## src/rtl/write_address_decoder.sv

```systemverilog
// ---------------------------------------------------------------------------
// write_address_decoder
//
// Decodes AXI write-address (AW) requests from one master onto three
// slave-side arbiters using awaddr[11:10]:
//   00 -> s0, 01 -> s1, 10 -> s2, 11 -> decode error (no slave).
// The accepted AW is held in a single output register until the selected
// slave takes it. Every accepted AW, decode errors included, also pushes a
// {sel, awid} entry into a small route FIFO so the W router can steer data
// beats in AW acceptance order.
//
// Ports
//   clk, rst_n                    clock, asynchronous active-low reset
//   s_axi_aw*                     master AW payload and valid/ready
//   aw_decoder_*_sN (N = 0..2)    payload, valid and ready per slave arbiter
//   w_route_valid/sel/id          head of the route FIFO (sel 2'b11 = error)
//   w_route_pop                   W router consumed the head entry
//   dec_err                       one-cycle pulse after an unmapped accept
// ---------------------------------------------------------------------------
module write_address_decoder #(
    parameter int ROUTE_DEPTH = 4,
    parameter int ROUTE_AW    = 2
) (
    input  logic        clk,
    input  logic        rst_n,

    input  logic [11:0] s_axi_awaddr,
    input  logic [7:0]  s_axi_awlen,
    input  logic [2:0]  s_axi_awsize,
    input  logic [1:0]  s_axi_awburst,
    input  logic [5:0]  s_axi_awid,
    input  logic        s_axi_awvalid,
    output logic        s_axi_awready,

    output logic [11:0] aw_decoder_awaddr_s0,
    output logic [7:0]  aw_decoder_awlen_s0,
    output logic [2:0]  aw_decoder_awsize_s0,
    output logic [1:0]  aw_decoder_awburst_s0,
    output logic [5:0]  aw_decoder_awid_s0,
    output logic        aw_decoder_valid_s0,
    input  logic        aw_decoder_ready_s0,

    output logic [11:0] aw_decoder_awaddr_s1,
    output logic [7:0]  aw_decoder_awlen_s1,
    output logic [2:0]  aw_decoder_awsize_s1,
    output logic [1:0]  aw_decoder_awburst_s1,
    output logic [5:0]  aw_decoder_awid_s1,
    output logic        aw_decoder_valid_s1,
    input  logic        aw_decoder_ready_s1,

    output logic [11:0] aw_decoder_awaddr_s2,
    output logic [7:0]  aw_decoder_awlen_s2,
    output logic [2:0]  aw_decoder_awsize_s2,
    output logic [1:0]  aw_decoder_awburst_s2,
    output logic [5:0]  aw_decoder_awid_s2,
    output logic        aw_decoder_valid_s2,
    input  logic        aw_decoder_ready_s2,

    output logic        w_route_valid,
    output logic [1:0]  w_route_sel,
    output logic [5:0]  w_route_id,
    input  logic        w_route_pop,

    output logic        dec_err
);

    typedef enum logic [1:0] {
        SEL_S0  = 2'b00,
        SEL_S1  = 2'b01,
        SEL_S2  = 2'b10,
        SEL_ERR = 2'b11
    } sel_e;

    localparam int PAYLOAD_W = 31;
    localparam logic [ROUTE_AW:0] FULL_COUNT = (ROUTE_AW + 1)'(ROUTE_DEPTH);

    // ------------------------------------------------------------------
    // Decode and handshake
    // ------------------------------------------------------------------
    sel_e                 in_sel;
    logic [PAYLOAD_W-1:0] in_payload;
    logic                 accept;
    logic                 accept_mapped;

    logic                 hold_valid;
    sel_e                 hold_sel;
    logic [PAYLOAD_W-1:0] hold_payload;
    logic                 sel_ready;
    logic                 hold_fire;

    logic                 route_full;
    logic                 route_push;
    logic                 route_pop;

    assign in_sel     = sel_e'(s_axi_awaddr[11:10]);
    assign in_payload = {s_axi_awaddr, s_axi_awlen, s_axi_awsize,
                         s_axi_awburst, s_axi_awid};

    // NOTE: every signal assigned in always_comb gets a default first so no
    // path leaves it unassigned, which would otherwise infer a latch.
    always_comb begin
        sel_ready = 1'b0;
        case (hold_sel)
            SEL_S0:  sel_ready = aw_decoder_ready_s0;
            SEL_S1:  sel_ready = aw_decoder_ready_s1;
            SEL_S2:  sel_ready = aw_decoder_ready_s2;
            default: sel_ready = 1'b0;
        endcase
    end

    assign hold_fire = hold_valid && sel_ready;

    // rst_n gates awready so the master sees no ready while reset is held,
    // even though the registered terms alone would allow an accept.
    assign s_axi_awready = rst_n && (!hold_valid || hold_fire) && !route_full;

    assign accept        = s_axi_awvalid && s_axi_awready;
    assign accept_mapped = accept && (in_sel != SEL_ERR);

    // ------------------------------------------------------------------
    // Output holding register
    // ------------------------------------------------------------------
    // NOTE: sequential state uses non-blocking assignments so every register
    // samples the pre-edge values of the others regardless of block order.
    always_ff @(posedge clk or negedge rst_n) begin
        if (!rst_n) begin
            hold_valid   <= 1'b0;
            hold_sel     <= SEL_S0;
            hold_payload <= '0;
            dec_err      <= 1'b0;
        end else begin
            if (accept_mapped) begin
                // Also covers fire-and-reload in the same cycle (no bubble).
                hold_valid   <= 1'b1;
                hold_sel     <= in_sel;
                hold_payload <= in_payload;
            end else if (hold_fire) begin
                hold_valid   <= 1'b0;
            end
            dec_err <= accept && (in_sel == SEL_ERR);
        end
    end

    assign aw_decoder_valid_s0 = hold_valid && (hold_sel == SEL_S0);
    assign aw_decoder_valid_s1 = hold_valid && (hold_sel == SEL_S1);
    assign aw_decoder_valid_s2 = hold_valid && (hold_sel == SEL_S2);

    // Every slave sees the same held payload; only its valid differs.
    assign {aw_decoder_awaddr_s0, aw_decoder_awlen_s0, aw_decoder_awsize_s0,
            aw_decoder_awburst_s0, aw_decoder_awid_s0} = hold_payload;
    assign {aw_decoder_awaddr_s1, aw_decoder_awlen_s1, aw_decoder_awsize_s1,
            aw_decoder_awburst_s1, aw_decoder_awid_s1} = hold_payload;
    assign {aw_decoder_awaddr_s2, aw_decoder_awlen_s2, aw_decoder_awsize_s2,
            aw_decoder_awburst_s2, aw_decoder_awid_s2} = hold_payload;

    // ------------------------------------------------------------------
    // Route FIFO: {sel, awid} per accepted AW, in acceptance order
    // ------------------------------------------------------------------
    logic [7:0]          route_mem [ROUTE_DEPTH];
    logic [ROUTE_AW-1:0] wr_ptr;
    logic [ROUTE_AW-1:0] rd_ptr;
    logic [ROUTE_AW:0]   count;
    logic [7:0]          route_head;

    assign route_full    = (count == FULL_COUNT);
    assign w_route_valid = (count != '0);
    assign route_push    = accept;
    assign route_pop     = w_route_pop && w_route_valid;

    // NOTE: the storage array has no reset; entries are only observable
    // through w_route_valid, which is driven by the reset count.
    always_ff @(posedge clk) begin
        if (route_push) begin
            route_mem[wr_ptr] <= {in_sel, s_axi_awid};
        end
    end

    // Pointers are exactly ROUTE_AW bits, so they wrap modulo ROUTE_DEPTH.
    always_ff @(posedge clk or negedge rst_n) begin
        if (!rst_n) begin
            wr_ptr <= '0;
            rd_ptr <= '0;
            count  <= '0;
        end else begin
            if (route_push) wr_ptr <= wr_ptr + 1'b1;
            if (route_pop)  rd_ptr <= rd_ptr + 1'b1;
            case ({route_push, route_pop})
                2'b10:   count <= count + 1'b1;
                2'b01:   count <= count - 1'b1;
                default: count <= count;
            endcase
        end
    end

    assign route_head  = route_mem[rd_ptr];
    assign w_route_sel = route_head[7:6];
    assign w_route_id  = route_head[5:0];

endmodule

```

## config.mk

```make
export PLATFORM = ihp-sg13g2
export DESIGN_NAME = write_address_decoder
export DESIGN_NICKNAME = d
export VERILOG_FILES = /design/src/rtl/write_address_decoder.sv
export SDC_FILE = /design/constraint.sdc
export NUM_CORES = 1
export LEC_CHECK = 0
export BUFFER_PORTS_ARGS = -buffer_cell sg13g2_buf_4
export CORE_MARGIN = 24
export CORE_UTILIZATION = 45
export DETAILED_ROUTE_END_ITERATION = 8
export GPL_TIMING_DRIVEN = 0
export HOLD_SLACK_MARGIN = 0.03
export PLACE_DENSITY = 0.82
export SYNTH_ARGS = -nofsm -noshare
export SYNTH_HDL_FRONTEND = slang
export SYNTH_SLANG_ARGS = --single-unit
```

## constraint.sdc

```tcl
create_clock -name clk -period 3.2 [get_ports clk]
set_input_delay 0.48 -clock clk [delete_from_list [all_inputs] [get_ports clk]]
set_output_delay 0.48 -clock clk [all_outputs]
set_load 0.1 [all_outputs]
```

# Word level (Yosys, flattened, before mapping)

Memories as Yosys holds them, arrays and structs flattened.
Index checks and enable logic that the tools add are counted.

Add/sub/neg operators: 4
Equal/unequal tests: 7
Reduce and logical (&&, ||, !) cells: 17
Muxes and demuxes: 6

Operators with widths:

| operator                                         | count |
|---|---|
| logical AND 1 bit                                | 10 |
| == test 2 bit, second input constant             | 3 |
| one-hot mux 3 bit (2 select lines)               | 1 |
| adder 2 x 1 -> 2 bit, second input constant      | 2 |
| == test 2 x 1 -> 1 bit, second input constant    | 2 |
| 2-to-1 mux 1 bit                                 | 4 |
| nonzero test 2 bit                               | 2 |
| adder 3 x 1 -> 3 bit, second input constant      | 1 |
| == test 3 bit, second input constant             | 1 |
| one-hot mux 1 bit (3 select lines)               | 1 |
| nonzero test 3 bit                               | 1 |
| subtractor 3 x 1 -> 3 bit, second input constant | 1 |
| zero test 1 bit                                  | 2 |
| zero test 2 bit                                  | 1 |
| inequality test 2 bit, second input constant     | 1 |
| logical OR 1 bit                                 | 1 |

Bits in writable memories: 32
Output and inout port bits: 107
Logic and storage cells: 42
Register bits: 42
Memories kept: 1
Input port bits: 38

Memories:

| name      | depth | width | rd ports | clocked after Yosys merged registers in | wr ports | RTL line | text |
|---|---|---|---|---|---|---|---|
| route_mem | 4     | 8     | 1        | 0                                       | 1        | 159      | `logic [7:0] route_mem [ROUTE_DEPTH];` |

# Logic depth before layout (Yosys ltp)

Gate-level depths: netlist (run 1).

Depth in word-level cells: 9
Mapped depth: 7
Mapped depth without buffers: 5

# Least setup slack after synthesis (run 1)

OpenSTA, ideal clock, no wires.

Path kind: reg-to-output
From: reg hold_sel[0]
To: out aw_decoder_valid_s1
Cell stages (with the launch flop): 3
Data required time: 2720 ps
Buffers on the path: 0
Slack: 1165 ps
Arrival: 1555 ps
Cells stage by stage: dfrbpq_1 > inv_1 > nor3_1

Word-level cells in the longest chain between the ends: 2

Ends and longest elaborated chain:

| item                   | RTL line | text |
|---|---|---|
| start, declared        | 86       | `sel_e hold_sel;` |
| start signal, assigned | 135      | `hold_sel <= in_sel;` |
| == test 2 x 1 -> 1 bit | 145      | `assign aw_decoder_valid_s1 = hold_valid && (hold_sel == SEL_S1);` |
| logical AND 1 bit      | 145      |  |
| end, declared          | 48       | `output logic aw_decoder_valid_s1,` |

Every way passes these cells.

# Final worst setup path (run 1)

From: in rst_n
To: mem route_mem[2][3]

Word-level cells in the longest chain between the ends: 5

Ends and longest elaborated chain:

| item                                   | RTL line | text |
|---|---|---|
| start, declared                        | 25       | `input logic rst_n,` |
| logical AND 1 bit (2 in a row)         | 115      | `assign s_axi_awready = rst_n && (!hold_valid \|\| hold_fire) && !route_full;` |
| logical AND 1 bit                      | 117      | `assign accept = s_axi_awvalid && s_axi_awready;` |
| 2-to-1 mux 1 bit                       | 173      | `if (route_push) begin` |
| 2-to-1 mux 1 bit (implied by the code) | 174      | `route_mem[wr_ptr] <= {in_sel, s_axi_awid};` |
| end, declared                          | 159      |  |

Every way passes these cells.

==> results by group, run 1 <==
Critical path
  – Max stage delay cell, worst path: nor3_2
  – Worst Path Arrival: 2380 ps
  – Crit path max fanout: 8
  – Crit path kind: in2reg
  – Crit path launch: rst_n
  – Cell repeated most along the worst path: buf_1
  – Max incr delay on CP: 390 ps
  – Critical R2R Launch: hold_sel[0]$_DFFE_PN0P_
  – CP Capture Type: flip-flop
  – Worst EP required: approximately 3400 ps
  – Crit path cell chain: buf_4 > buf_1 > buf_1 > buf_1 > o21ai_1 > or3_1 > buf_4 > buf_1 > nor3_2 > mux2_1
  – Startpoint types: primary input
  – Worst path bufs/invs: 6
  – CP top delay family: buffers and inverters

Yosys
  – Synth area leader: dfrbpq_1
  – Ys flop type: dfrbpq_1
  – Register area share after synthesis: 58.36%
  – Top cells by area, synth: dfrbpq_1 (58%), mux2_1 (19%), buf_1 (7.7%), mux4_1 (5.0%), nor3_2 (1.4%)
  – Top-count cell post-synth: dfrbpq_1
  – YS warnings: 1
  – Library cells used by synthesis: 27
  – Synth Area per Inst: about 23 µm²
  – Synth top cells by count: dfrbpq_1 (72), buf_1 (64), mux2_1 (63)
  – Post-synth top area share: 58.36%
  – Mapped Area: 6044 µm²
  – Syn Inst Count: 263
  – Synth Register Bits: 72

Power and ir drop
  – LEAKAGE: about 350 nW
  – Max VDD drop: 5237 µV
  – Tot Pwr: 1.877 mW
  – Power Dens Cells: 211.0 nW/µm²

Global route
  – Vias in the first global route: 2608
  – First-pass GRT wire length: 20.48 mm
  – GRT Total Usage: 7.119%
  – Antenna violations before repair: 0
  – Grt ovf: 0
  – Largest net degree at the start of global routing: 17

Cells and area
  – Ratio of cells with drive above 1 in the final layout: 35.85%
  – Final instance area: 8896 µm²
  – Final nets: between 500 and 600
  – # diodes: 0
  – Synth-to-Final Area Change: 47.19%

STA
  – Final setup viols: 0
  – RSZ-0062 raised after global routing: no
  – Final hold viol count: 0
  – Tmin final: 2164 ps
  – Measured slew at the worst slew-check pin: 444.4 ps
  – Max-fanout violation count: 1
  – Crit share post-route: 67.64%
  – Clk_skew: 2.475 ps
  – Final worst slack: 1036 ps
  – Slew HR: 82.28%
  – Fin. max-slew vios: 0
  – Max Freq: 462.0 MHz
  – Setup TNS: 0 ps

Outcome
  – Outcome: finished with violations
  – Violated checks: max-fanout violations

Drt
  – Metal2 WL: between 7 and 8 mm
  – Total wire length: 13.93 mm
  – Vias/cell: between 5 and 6
  – Metal4 WL post-DR: 39 µm
  – Average wire per standard cell: 29.21 µm
  – ANT nets after route: 0
  – WL Metal3: 5.959 mm
  – DRC viols: 0
  – Pre-antenna DRT Iters: 4
  – Initial DRC count: roughly 110
  – Total number of vias: approximately 2500

CTS
  – Root Driver: buf_4
  – # resized after CTS: 0
  – CTS tree: done
  – Clock-pin slew on the worst setup and hold paths: 30 ps
  – CTS max path bufs: 2
  – Skew-Pair Late Insertion Delay: between 300 and 400 ps
  – Hold buffers post-CTS: 0
  – H-tree depth: 4
  – Clk sink count: 72
  – Number of CTS-inserted buffers: 17
  – Post-CTS Setup Bufs: 0

Floorplanning
  – Starting Density: 46.07%
  – Rows: 30
  – Die ar.: 26860 µm²
  – CORE AREA: between 10000 and 15000 µm²
  – I/O Pins: 145
  – Die Y-Extent: about 160 µm
  – Tap Count: 0
  – Die W: 163.9 µm

Min path
  – Min-delay src: route_mem[1][4]$_DFFE_PP_
  – Hold crit path type: reg2reg

Place
  – IO buf count: 144
  – Detail Placement HPWL: 11.66 mm
  – Area after DPL: ~8500 µm²
  – Place WS: 703.9 ps
  – GP Congestion: roughly 0.57

Flow run
  – Max-cap violations: 0
worst reg2reg max path, stage delays in order, from the launching register on:
cell,delay (ps)
dfrbpq_1,260
mux2_1,200
a221oi_1,300
or3_1,180
buf_4,90
buf_1,190
nor3_2,80
buf_1,200
mux2_1,180
kinds of logic after synthesis:
group	after synthesis	synth area share (%)
compound gates	7	1.170
flops	72	58.36
buf+inv	77	10.06
simple gates	30	5.134
mux	71	23.96
xor+xnor	5	1.201
other cells	1	0.1201
per-stage QoR:
stage / util [%] / hold slack, ps / cells
final: 67.81 / 317.5 / 477
after CTS: 67.81 / 318.4 / 477
after global routing: 67.81 / 307.0 / 477
after global placement: 63.72 / 289.6 / 438
after detailed placement: 64.50 / 304.9 / 452
after floorplan: - / 271.8 / 294
state kept, by name, summed over array words and instances (netlist names):
register	count
wr_ptr	2
hold_sel	2
hold_valid	1
hold_payload	29
dec_err	1
route_mem	32
count	3
rd_ptr	2
power by group:
part,internal (mW),switching [mW]
Sequential,1.21,0
Clock,0.384,0.240
Combinational,0.0232,0.0208
Total,1.62,0.261
layer usage:
layer   GRT usage [%]  part of all wire (%)  up-vias
Metal5              0                     0        -
Metal4              0                  0.28        0
Metal3          10.87                    43       14
Metal2          18.47                    57     1135
Metal1              -                     -     1305
path summary, 6_finish.rpt:
kind | to | slack, ps | cells after the start
max | route_mem[2][3]$_DFFE_PP_ | 1040 | 10
min | route_mem[1][4]$_DFFE_PP_ | 320 | 1
max reg2reg | route_mem[1][2]$_DFFE_PP_ | 1400 | 8
min reg2reg | route_mem[1][4]$_DFFE_PP_ | 320 | 1
max in group asynchronous | hold_payload[21]$_DFFE_PN0P_ | 2180 | 4
min in group asynchronous | hold_payload[4]$_DFFE_PN0P_ | 520 | 2
cell type report:
| type | instances | area, µm² |
|---|---|---|
| fill | 591 | 4222 |
| sequential | 72 | 3527 |
| timing repair buffer | 158 | 2192 |
| multi-input combinational | 113 | 1901 |
| buffer | 69 | 564.3 |
| clock buffer | 17 | 391.9 |
| tie | 32 | 232.2 |
| clock inverter | 8 | 43.55 |
| inverter | 8 | 43.55 |
layout by cell type (no fill, tap or decap):
| master | n |
|---|---|
| or2_1 | 3 |
| a221oi_1 | 1 |
| a21oi_1 | 1 |
| and2_1 | 3 |
| mux4_1 | 8 |
| xnor2_1 | 4 |
| o21ai_1 | 4 |
| nor3_2 | 5 |
| and3_1 | 1 |
| nand2_1 | 2 |
| nor3_1 | 2 |
| dfrbpq_1 | 72 |
| inv_1 | 16 |
| buf_4 | 147 |
| nand3_1 | 1 |
| nor2_1 | 5 |
| nor2b_1 | 3 |
| and4_1 | 1 |
| nand2b_1 | 2 |
| or3_1 | 1 |
| tiehi | 32 |
| a22oi_1 | 1 |
| nor4_1 | 1 |
| buf_1 | 78 |
| xor2_1 | 1 |
| mux2_1 | 63 |
| buf_8 | 19 |
Power figures use the tool's default switching activity.
==> run 2: changes to the inputs <==
- clock period: 3.2 -> 2 ns (I/O delays scaled with it)
==> run 2 against run 1 <==
  * The run still ends with max-fanout violations unresolved
  * Total power is 60% higher
  * First-iteration DRC count is 8.8% higher
  * Register-to-register slack worse by 1100 ps
  * Core utilization is 0.72 points higher
  * Clock power is 60% higher
  * Final cell count is 1.3% higher
  * Worst setup slack worse by 940 ps
  * Global-route usage stayed put
  * Non-clock buffer count is 6 higher
  * Die area stayed put
==> results by group, run 2 (synthesis results as in run 1) <==
Outcome
  – Outcome: finished with violations
  – Violated checks: max-fanout violations

Cells and area
  – Final nets: a little over 500
  – # diodes: 0
  – Ratio of cells with drive above 1 in the final layout: ~36%
  – Most frequent cells in the layout: buf_4 (147), buf_1 (80), dfrbpq_1 (72)
  – Largest reg by FF count: route_mem
  – Filler instances: 587
  – Largest regs: route_mem x32, hold_payload x29, count x3
  – Final Instance Count excl. Fillers: 483
  – Synth-to-Final Area Change: 48.75%
  – Commonest non-fill, non-tap cell in the layout: buf_4
  – Max reg flops: 32

Power and ir drop
  – Logic pwr share: 2.4%
  – Max VDD drop: 8378 µV
  – Switching share of power: around 14%
  – Cell-internal power: 2.586 mW
  – LEAKAGE: 345.0 nW
  – Clock power share: 33.2%
  – Power Dens Cells: roughly 330 nW/µm²
  – P_sw: 0.4171 mW
  – Seq pwr share: 64.4%

CTS
  – CTS max path bufs: 2
  – CTS tree: done
  – H-tree depth: 4
  – Clock-pin slew on the worst setup and hold paths: 30 ps
  – Clk sink count: 72
  – Skew-Pair Late Insertion Delay: 330 ps
  – Number of CTS-inserted buffers: 17
  – Root Driver: buf_4
  – Hold buffers post-CTS: 0

Critical path
  – Crit path kind: in2reg
  – Worst Path Arrival: 2120 ps
  – Crit path launch: rst_n
  – CP Capture Type: flip-flop
  – Crit path max fanout: 8
  – Startpoint types: primary input
  – Critical R2R Launch: hold_sel[0]$_DFFE_PN0P_
  – Worst EP required: 2210 ps

Drt
  – Pre-antenna DRT Iters: 4
  – Average wire per standard cell: 29.11 µm
  – Total number of vias: 2497
  – DRC viols: 0
  – Vias/cell: 5.170
  – Initial DRC count: between 100 and 150
  – Total wire length: 14.06 mm
  – ANT nets after route: 0

Floorplanning
  – Starting Density: 46.07%
  – Die W: 163.9 µm
  – Rows: 30
  – I/O Pins: 145
  – Die ar.: 26860 µm²
  – Tap Count: 0
  – Die Y-Extent: 163.9 µm
  – CORE AREA: 13120 µm²

Global route
  – GRT Total Usage: 7.119%
  – First-pass GRT wire length: 20.48 mm
  – Largest net degree at the start of global routing: 17
  – Vias in the first global route: about 2600
  – Grt ovf: 0
  – Antenna violations before repair: 0

STA
  – Fin. max-slew vios: 0
  – Crit share post-route: 95.11%
  – Slew HR: 84.21%
  – Final setup viols: 0
  – Tmin final: 1902 ps
  – Max-fanout violation count: 1
  – Clk_skew: 2.624 ps
  – Final hold viol count: 0
  – Setup TNS: 0 ps
  – Max Freq: 525.7 MHz
  – Measured slew at the worst slew-check pin: 395.9 ps

Min path
  – Hold crit path type: in2reg
  – Min-delay src: s_axi_awaddr[10]

Place
  – GP Congestion: about 0.57
  – IO buf count: between 100 and 150
  – Placed insts: around 450
  – Detail Placement HPWL: 11.66 mm

Flow run
  – Max-cap violations: 0
==> run 2: changes by cell type in the layout (fill, tap and decap cells not counted), sizes merged <==
cell  delta
buf      +6
==> run 2: worst max-delay path, cell delays in order <==
cell	delay, ps
buf_4	60
buf_1	160
buf_1	210
buf_1	250
o21ai_1	160
nor3_2	200
and2_1	140
buf_4	110
buf_8	80
buf_1	230
mux2_1	220
==> run 2: final timing paths <==
| path | endpoint | slack (ps) | cells past startpoint |
|---|---|---|---|
| worst max register to register | route_mem[1][2]$_DFFE_PP_ | 260 | 8 |
| min in group asynchronous | hold_payload[4]$_DFFE_PN0P_ | 340 | 2 |
| worst min register to register | count[1]$_DFFE_PN0P_ | 320 | 1 |
| worst max-delay path | hold_payload[4]$_DFFE_PN0P_ | 100 | 11 |
| max in group asynchronous | hold_payload[21]$_DFFE_PN0P_ | 1160 | 4 |
| worst min-delay path | dec_err$_DFF_PN0_ | 150 | 3 |
==> run 2: cell type report <==
class / count / area (µm²) / area share [%]
flip-flops and latches: 72 / 3527 / 39.23
clock buffers: 17 / 391.9 / 4.359
tie cells: 32 / 232.2 / 2.583
plain buffers: 69 / 564.3 / 6.276
repair buffers: 164 / 2286 / 25.43
clock inverters: 8 / 43.55 / 0.4844
multi-input cells: 113 / 1901 / 21.15
inverters: 8 / 43.55 / 0.4844
==> run 2: routing by layer <==
metal | wire (µm) | up-vias | share of wire, % | GRT usage (%)
Metal3 | 6009 | 21 | 43 | 10.87
Metal4 | 61 | 2 | 0.43 | 0
Metal1 | - | 1316 | - | -
Metal5 | 3 | - | 0.021 | 0
Metal2 | 7986 | 1158 | 57 | 18.47
==> run 2: what timing repair did <==
item	in CTS	in global routing
setup endpoints to repair	0	54
gates resized for setup	0	1
setup buffers	0	6
==> run 2: metrics by stage <==
step | setup slack, ps | area, µm² | util, % | hold slack, ps | power, mW
floorplan | 145.2 | 6269 | - | 271.8 | 1.964
global placement | 252.0 | 8359 | 63.72 | 289.6 | 2.018
detailed placement | -316.1 | 8461 | 64.50 | 304.9 | 2.024
CTS | 30.80 | 8896 | 67.81 | 142.8 | 3.018
global route | -9.198 | 8990 | 68.53 | 127.0 | 3.091
finish | 97.87 | 8990 | 68.53 | 152.6 | 3.003
==> run 2: power by group through the flow <==
stage	Clock [mW]	Sequential (mW)	Combinational, mW
after floorplan	0	1.95	0.00866
after global placement	0	1.95	0.0643
after detailed placement	0	1.95	0.0695
after CTS	1.01	1.93	0.0697
after global routing	1.08	1.93	0.0768
final	0.998	1.93	0.0706
==> run 3: changes to the inputs <==
- BUFFER_PORTS_ARGS: -buffer_cell sg13g2_buf_4 -> unset
- CORE_ASPECT_RATIO: unset -> 0.5
- DONT_BUFFER_PORTS: unset -> 1
- PLACE_DENSITY: 0.82 -> 0.69
==> run 3 against run 2 <==
  * The run still ends with max-fanout violations unresolved
  * Cell area is 20% lower
  * Clock skew is 3.8 ps higher
  * Critical path depth is 2 lower
  * Largest cell class unchanged
  * Largest power group unchanged
==> results by group, run 3 (synthesis results as in run 1) <==
Outcome
  – Outcome: finished with violations
  – Violated checks: max-fanout violations

Critical path
  – Crit path max fanout: 8
  – CP Capture Type: flip-flop
  – Worst EP required: between 2000 and 2500 ps
  – Cell repeated most along the worst path: buf_1
  – Crit path cell chain: nor2b_1 > a221oi_1 > buf_2 > or3_1 > buf_4 > buf_1 > nor3_2 > buf_1 > mux2_1
  – Max stage delay cell, worst path: dfrbpq_2
  – Max incr delay on CP: 360 ps
  – Worst Path Arrival: 2080 ps
  – Startpoint types: flip-flop
  – Crit path kind: reg2reg

CTS
  – Number of CTS-inserted buffers: 17
  – Skew-Pair Late Insertion Delay: 290 ps
  – CTS max path bufs: 2
  – H-tree depth: 4
  – Clock-pin slew on the worst setup and hold paths: 30 ps
  – Clk sink count: slightly above 70
  – CTS tree: done
  – Root Driver: buf_8

Power and ir drop
  – LEAKAGE: 422.1 nW
  – Power Dens Cells: 507.5 nW/µm²
  – Max VDD drop: 11910 µV

Floorplanning
  – Die ar.: 27530 µm²
  – CORE AREA: 12990 µm²
  – Starting Density: a little under half
  – I/O Pins: approximately 150
  – Tap Count: 0
  – Die Y-Extent: 129.9 µm
  – Die W: 211.9 µm
  – Rows: 21

Drt
  – Initial DRC count: 85
  – DRC viols: 0
  – ANT nets after route: 0
  – Pre-antenna DRT Iters: 4
  – Total number of vias: 1944
  – Vias/cell: 5.873
  – Average wire per standard cell: 37.31 µm
  – Total wire length: ~12 mm

STA
  – Tmin final: 1906 ps
  – Max Freq: 524.7 MHz
  – Measured slew at the worst slew-check pin: 703.7 ps
  – Final setup viols: 0
  – Fin. max-slew vios: 0
  – Max-fanout violation count: 1
  – Slew HR: 71.94%
  – Final hold viol count: 0
  – Crit share post-route: roughly 95%
  – Clk_skew: 6.398 ps
  – Final worst slack: 94.11 ps
  – Setup TNS: 0 ps

Cells and area
  – Ratio of cells with drive above 1 in the final layout: between 10% and 20%
  – Largest reg by FF count: route_mem
  – Most frequent cells in the layout: buf_1 (73), dfrbpq_1 (70), mux2_1 (63)
  – Max reg flops: 32
  – Largest regs: route_mem x32, hold_payload x29, count x3
  – Synth-to-Final Area Change: 19.21%
  – Final nets: 363
  – Filler instances: 629
  – Commonest non-fill, non-tap cell in the layout: buf_1
  – Layout Utilization: 55.45%
  – # diodes: 0
  – Final instance area: 7205 µm²

Global route
  – Grt ovf: 0
  – First-pass GRT wire length: 17.96 mm
  – Antenna violations before repair: 0
  – Vias in the first global route: approximately 2100
  – Largest net degree at the start of global routing: 42
  – GRT Total Usage: 5.988%

Place
  – GP Congestion: 0.5809
  – IO buf count: 0
  – Detail Placement HPWL: approximately 9.5 mm
  – Area after DPL: 6320 µm²
  – Place WS: -123.4 ps

Min path
  – Hold crit path type: in2async

Flow run
  – Max-cap violations: 0
## run 3: per-layer routing
| layer | up-vias | global-route usage (%) | wire length (µm) | part of all wire (%) |
|---|---|---|---|---|
| Metal4 | 0 | 0 | 25 | 0.20 |
| Metal2 | 926 | 15.69 | 7127 | 58 |
| Metal3 | 7 | 8.983 | 5197 | 42 |
| Metal5 | - | 0 | 0 | 0 |
| Metal1 | 1011 | - | - | - |
## run 3: worst max-delay path, delay by kind of cell, from the launching register on
| family | cells | cell delay (ps) |
|---|---|---|
| compound gates | 1 | 90 |
| buf+inv | 4 | 640 |
| flops | 1 | 360 |
| mux | 1 | 230 |
| simple gates | 3 | 470 |
## run 3: path summary, 6_finish.rpt
path,startpoint,endpoint,depth (start not counted),slack (ps)
setup / recovery,hold_sel[1]$_DFFE_PN0P_,route_mem[1][3]$_DFFE_PP_,9,90
hold / removal,rst_n,hold_payload[15]$_DFFE_PN0P_,0,110
setup reg to reg,hold_sel[1]$_DFFE_PN0P_,route_mem[1][3]$_DFFE_PP_,9,90
hold reg to reg,route_mem[2][6]$_DFFE_PP_,route_mem[2][6]$_DFFE_PP_,1,320
max in group asynchronous,rst_n,hold_payload[3]$_DFFE_PN0P_,0,1860
min in group clk,s_axi_awaddr[10],dec_err$_DFF_PN0_,2,120
## run 3: power by group
part	internal, mW	total (mW)	switching (mW)
combinational	0.00152	0.0104	0.00879
sequential	1.94	1.94	0
clock	1.21	1.71	0.501
total	3.15	3.66	0.509
## run 3: metrics by stage
stage	power, mW	instances	hold WS [ps]
2_1_floorplan	1.964	294	271.8
3_3_place_gp	1.964	294	285.4
3_5_place_dp	1.964	301	308.9
4_1_cts	3.679	326	106.7
5_1_grt	3.751	331	100.6
6_report	3.656	331	108.0
## run 3: area by class of cell
class	instances	area [µm²]	share of cell area [%]
tie cells	32	232.2	3.223
clock inverters	8	43.55	0.6044
clock buffers	17	749.3	10.40
inverters	8	43.55	0.6044
multi-input cells	113	1920	26.64
repair buffers	12	121.6	1.687
plain buffers	69	564.3	7.832
flip-flops and latches	72	3531	49.01
## run 3: repair_timing
item	4_1_cts	5_1_grt
gates resized for setup	4	1
setup buffers	0	5
setup endpoints to repair	58	34
hold buffers	0	0
hold endpoints to repair	0	0
cloned	0	0
pin swaps	0	4
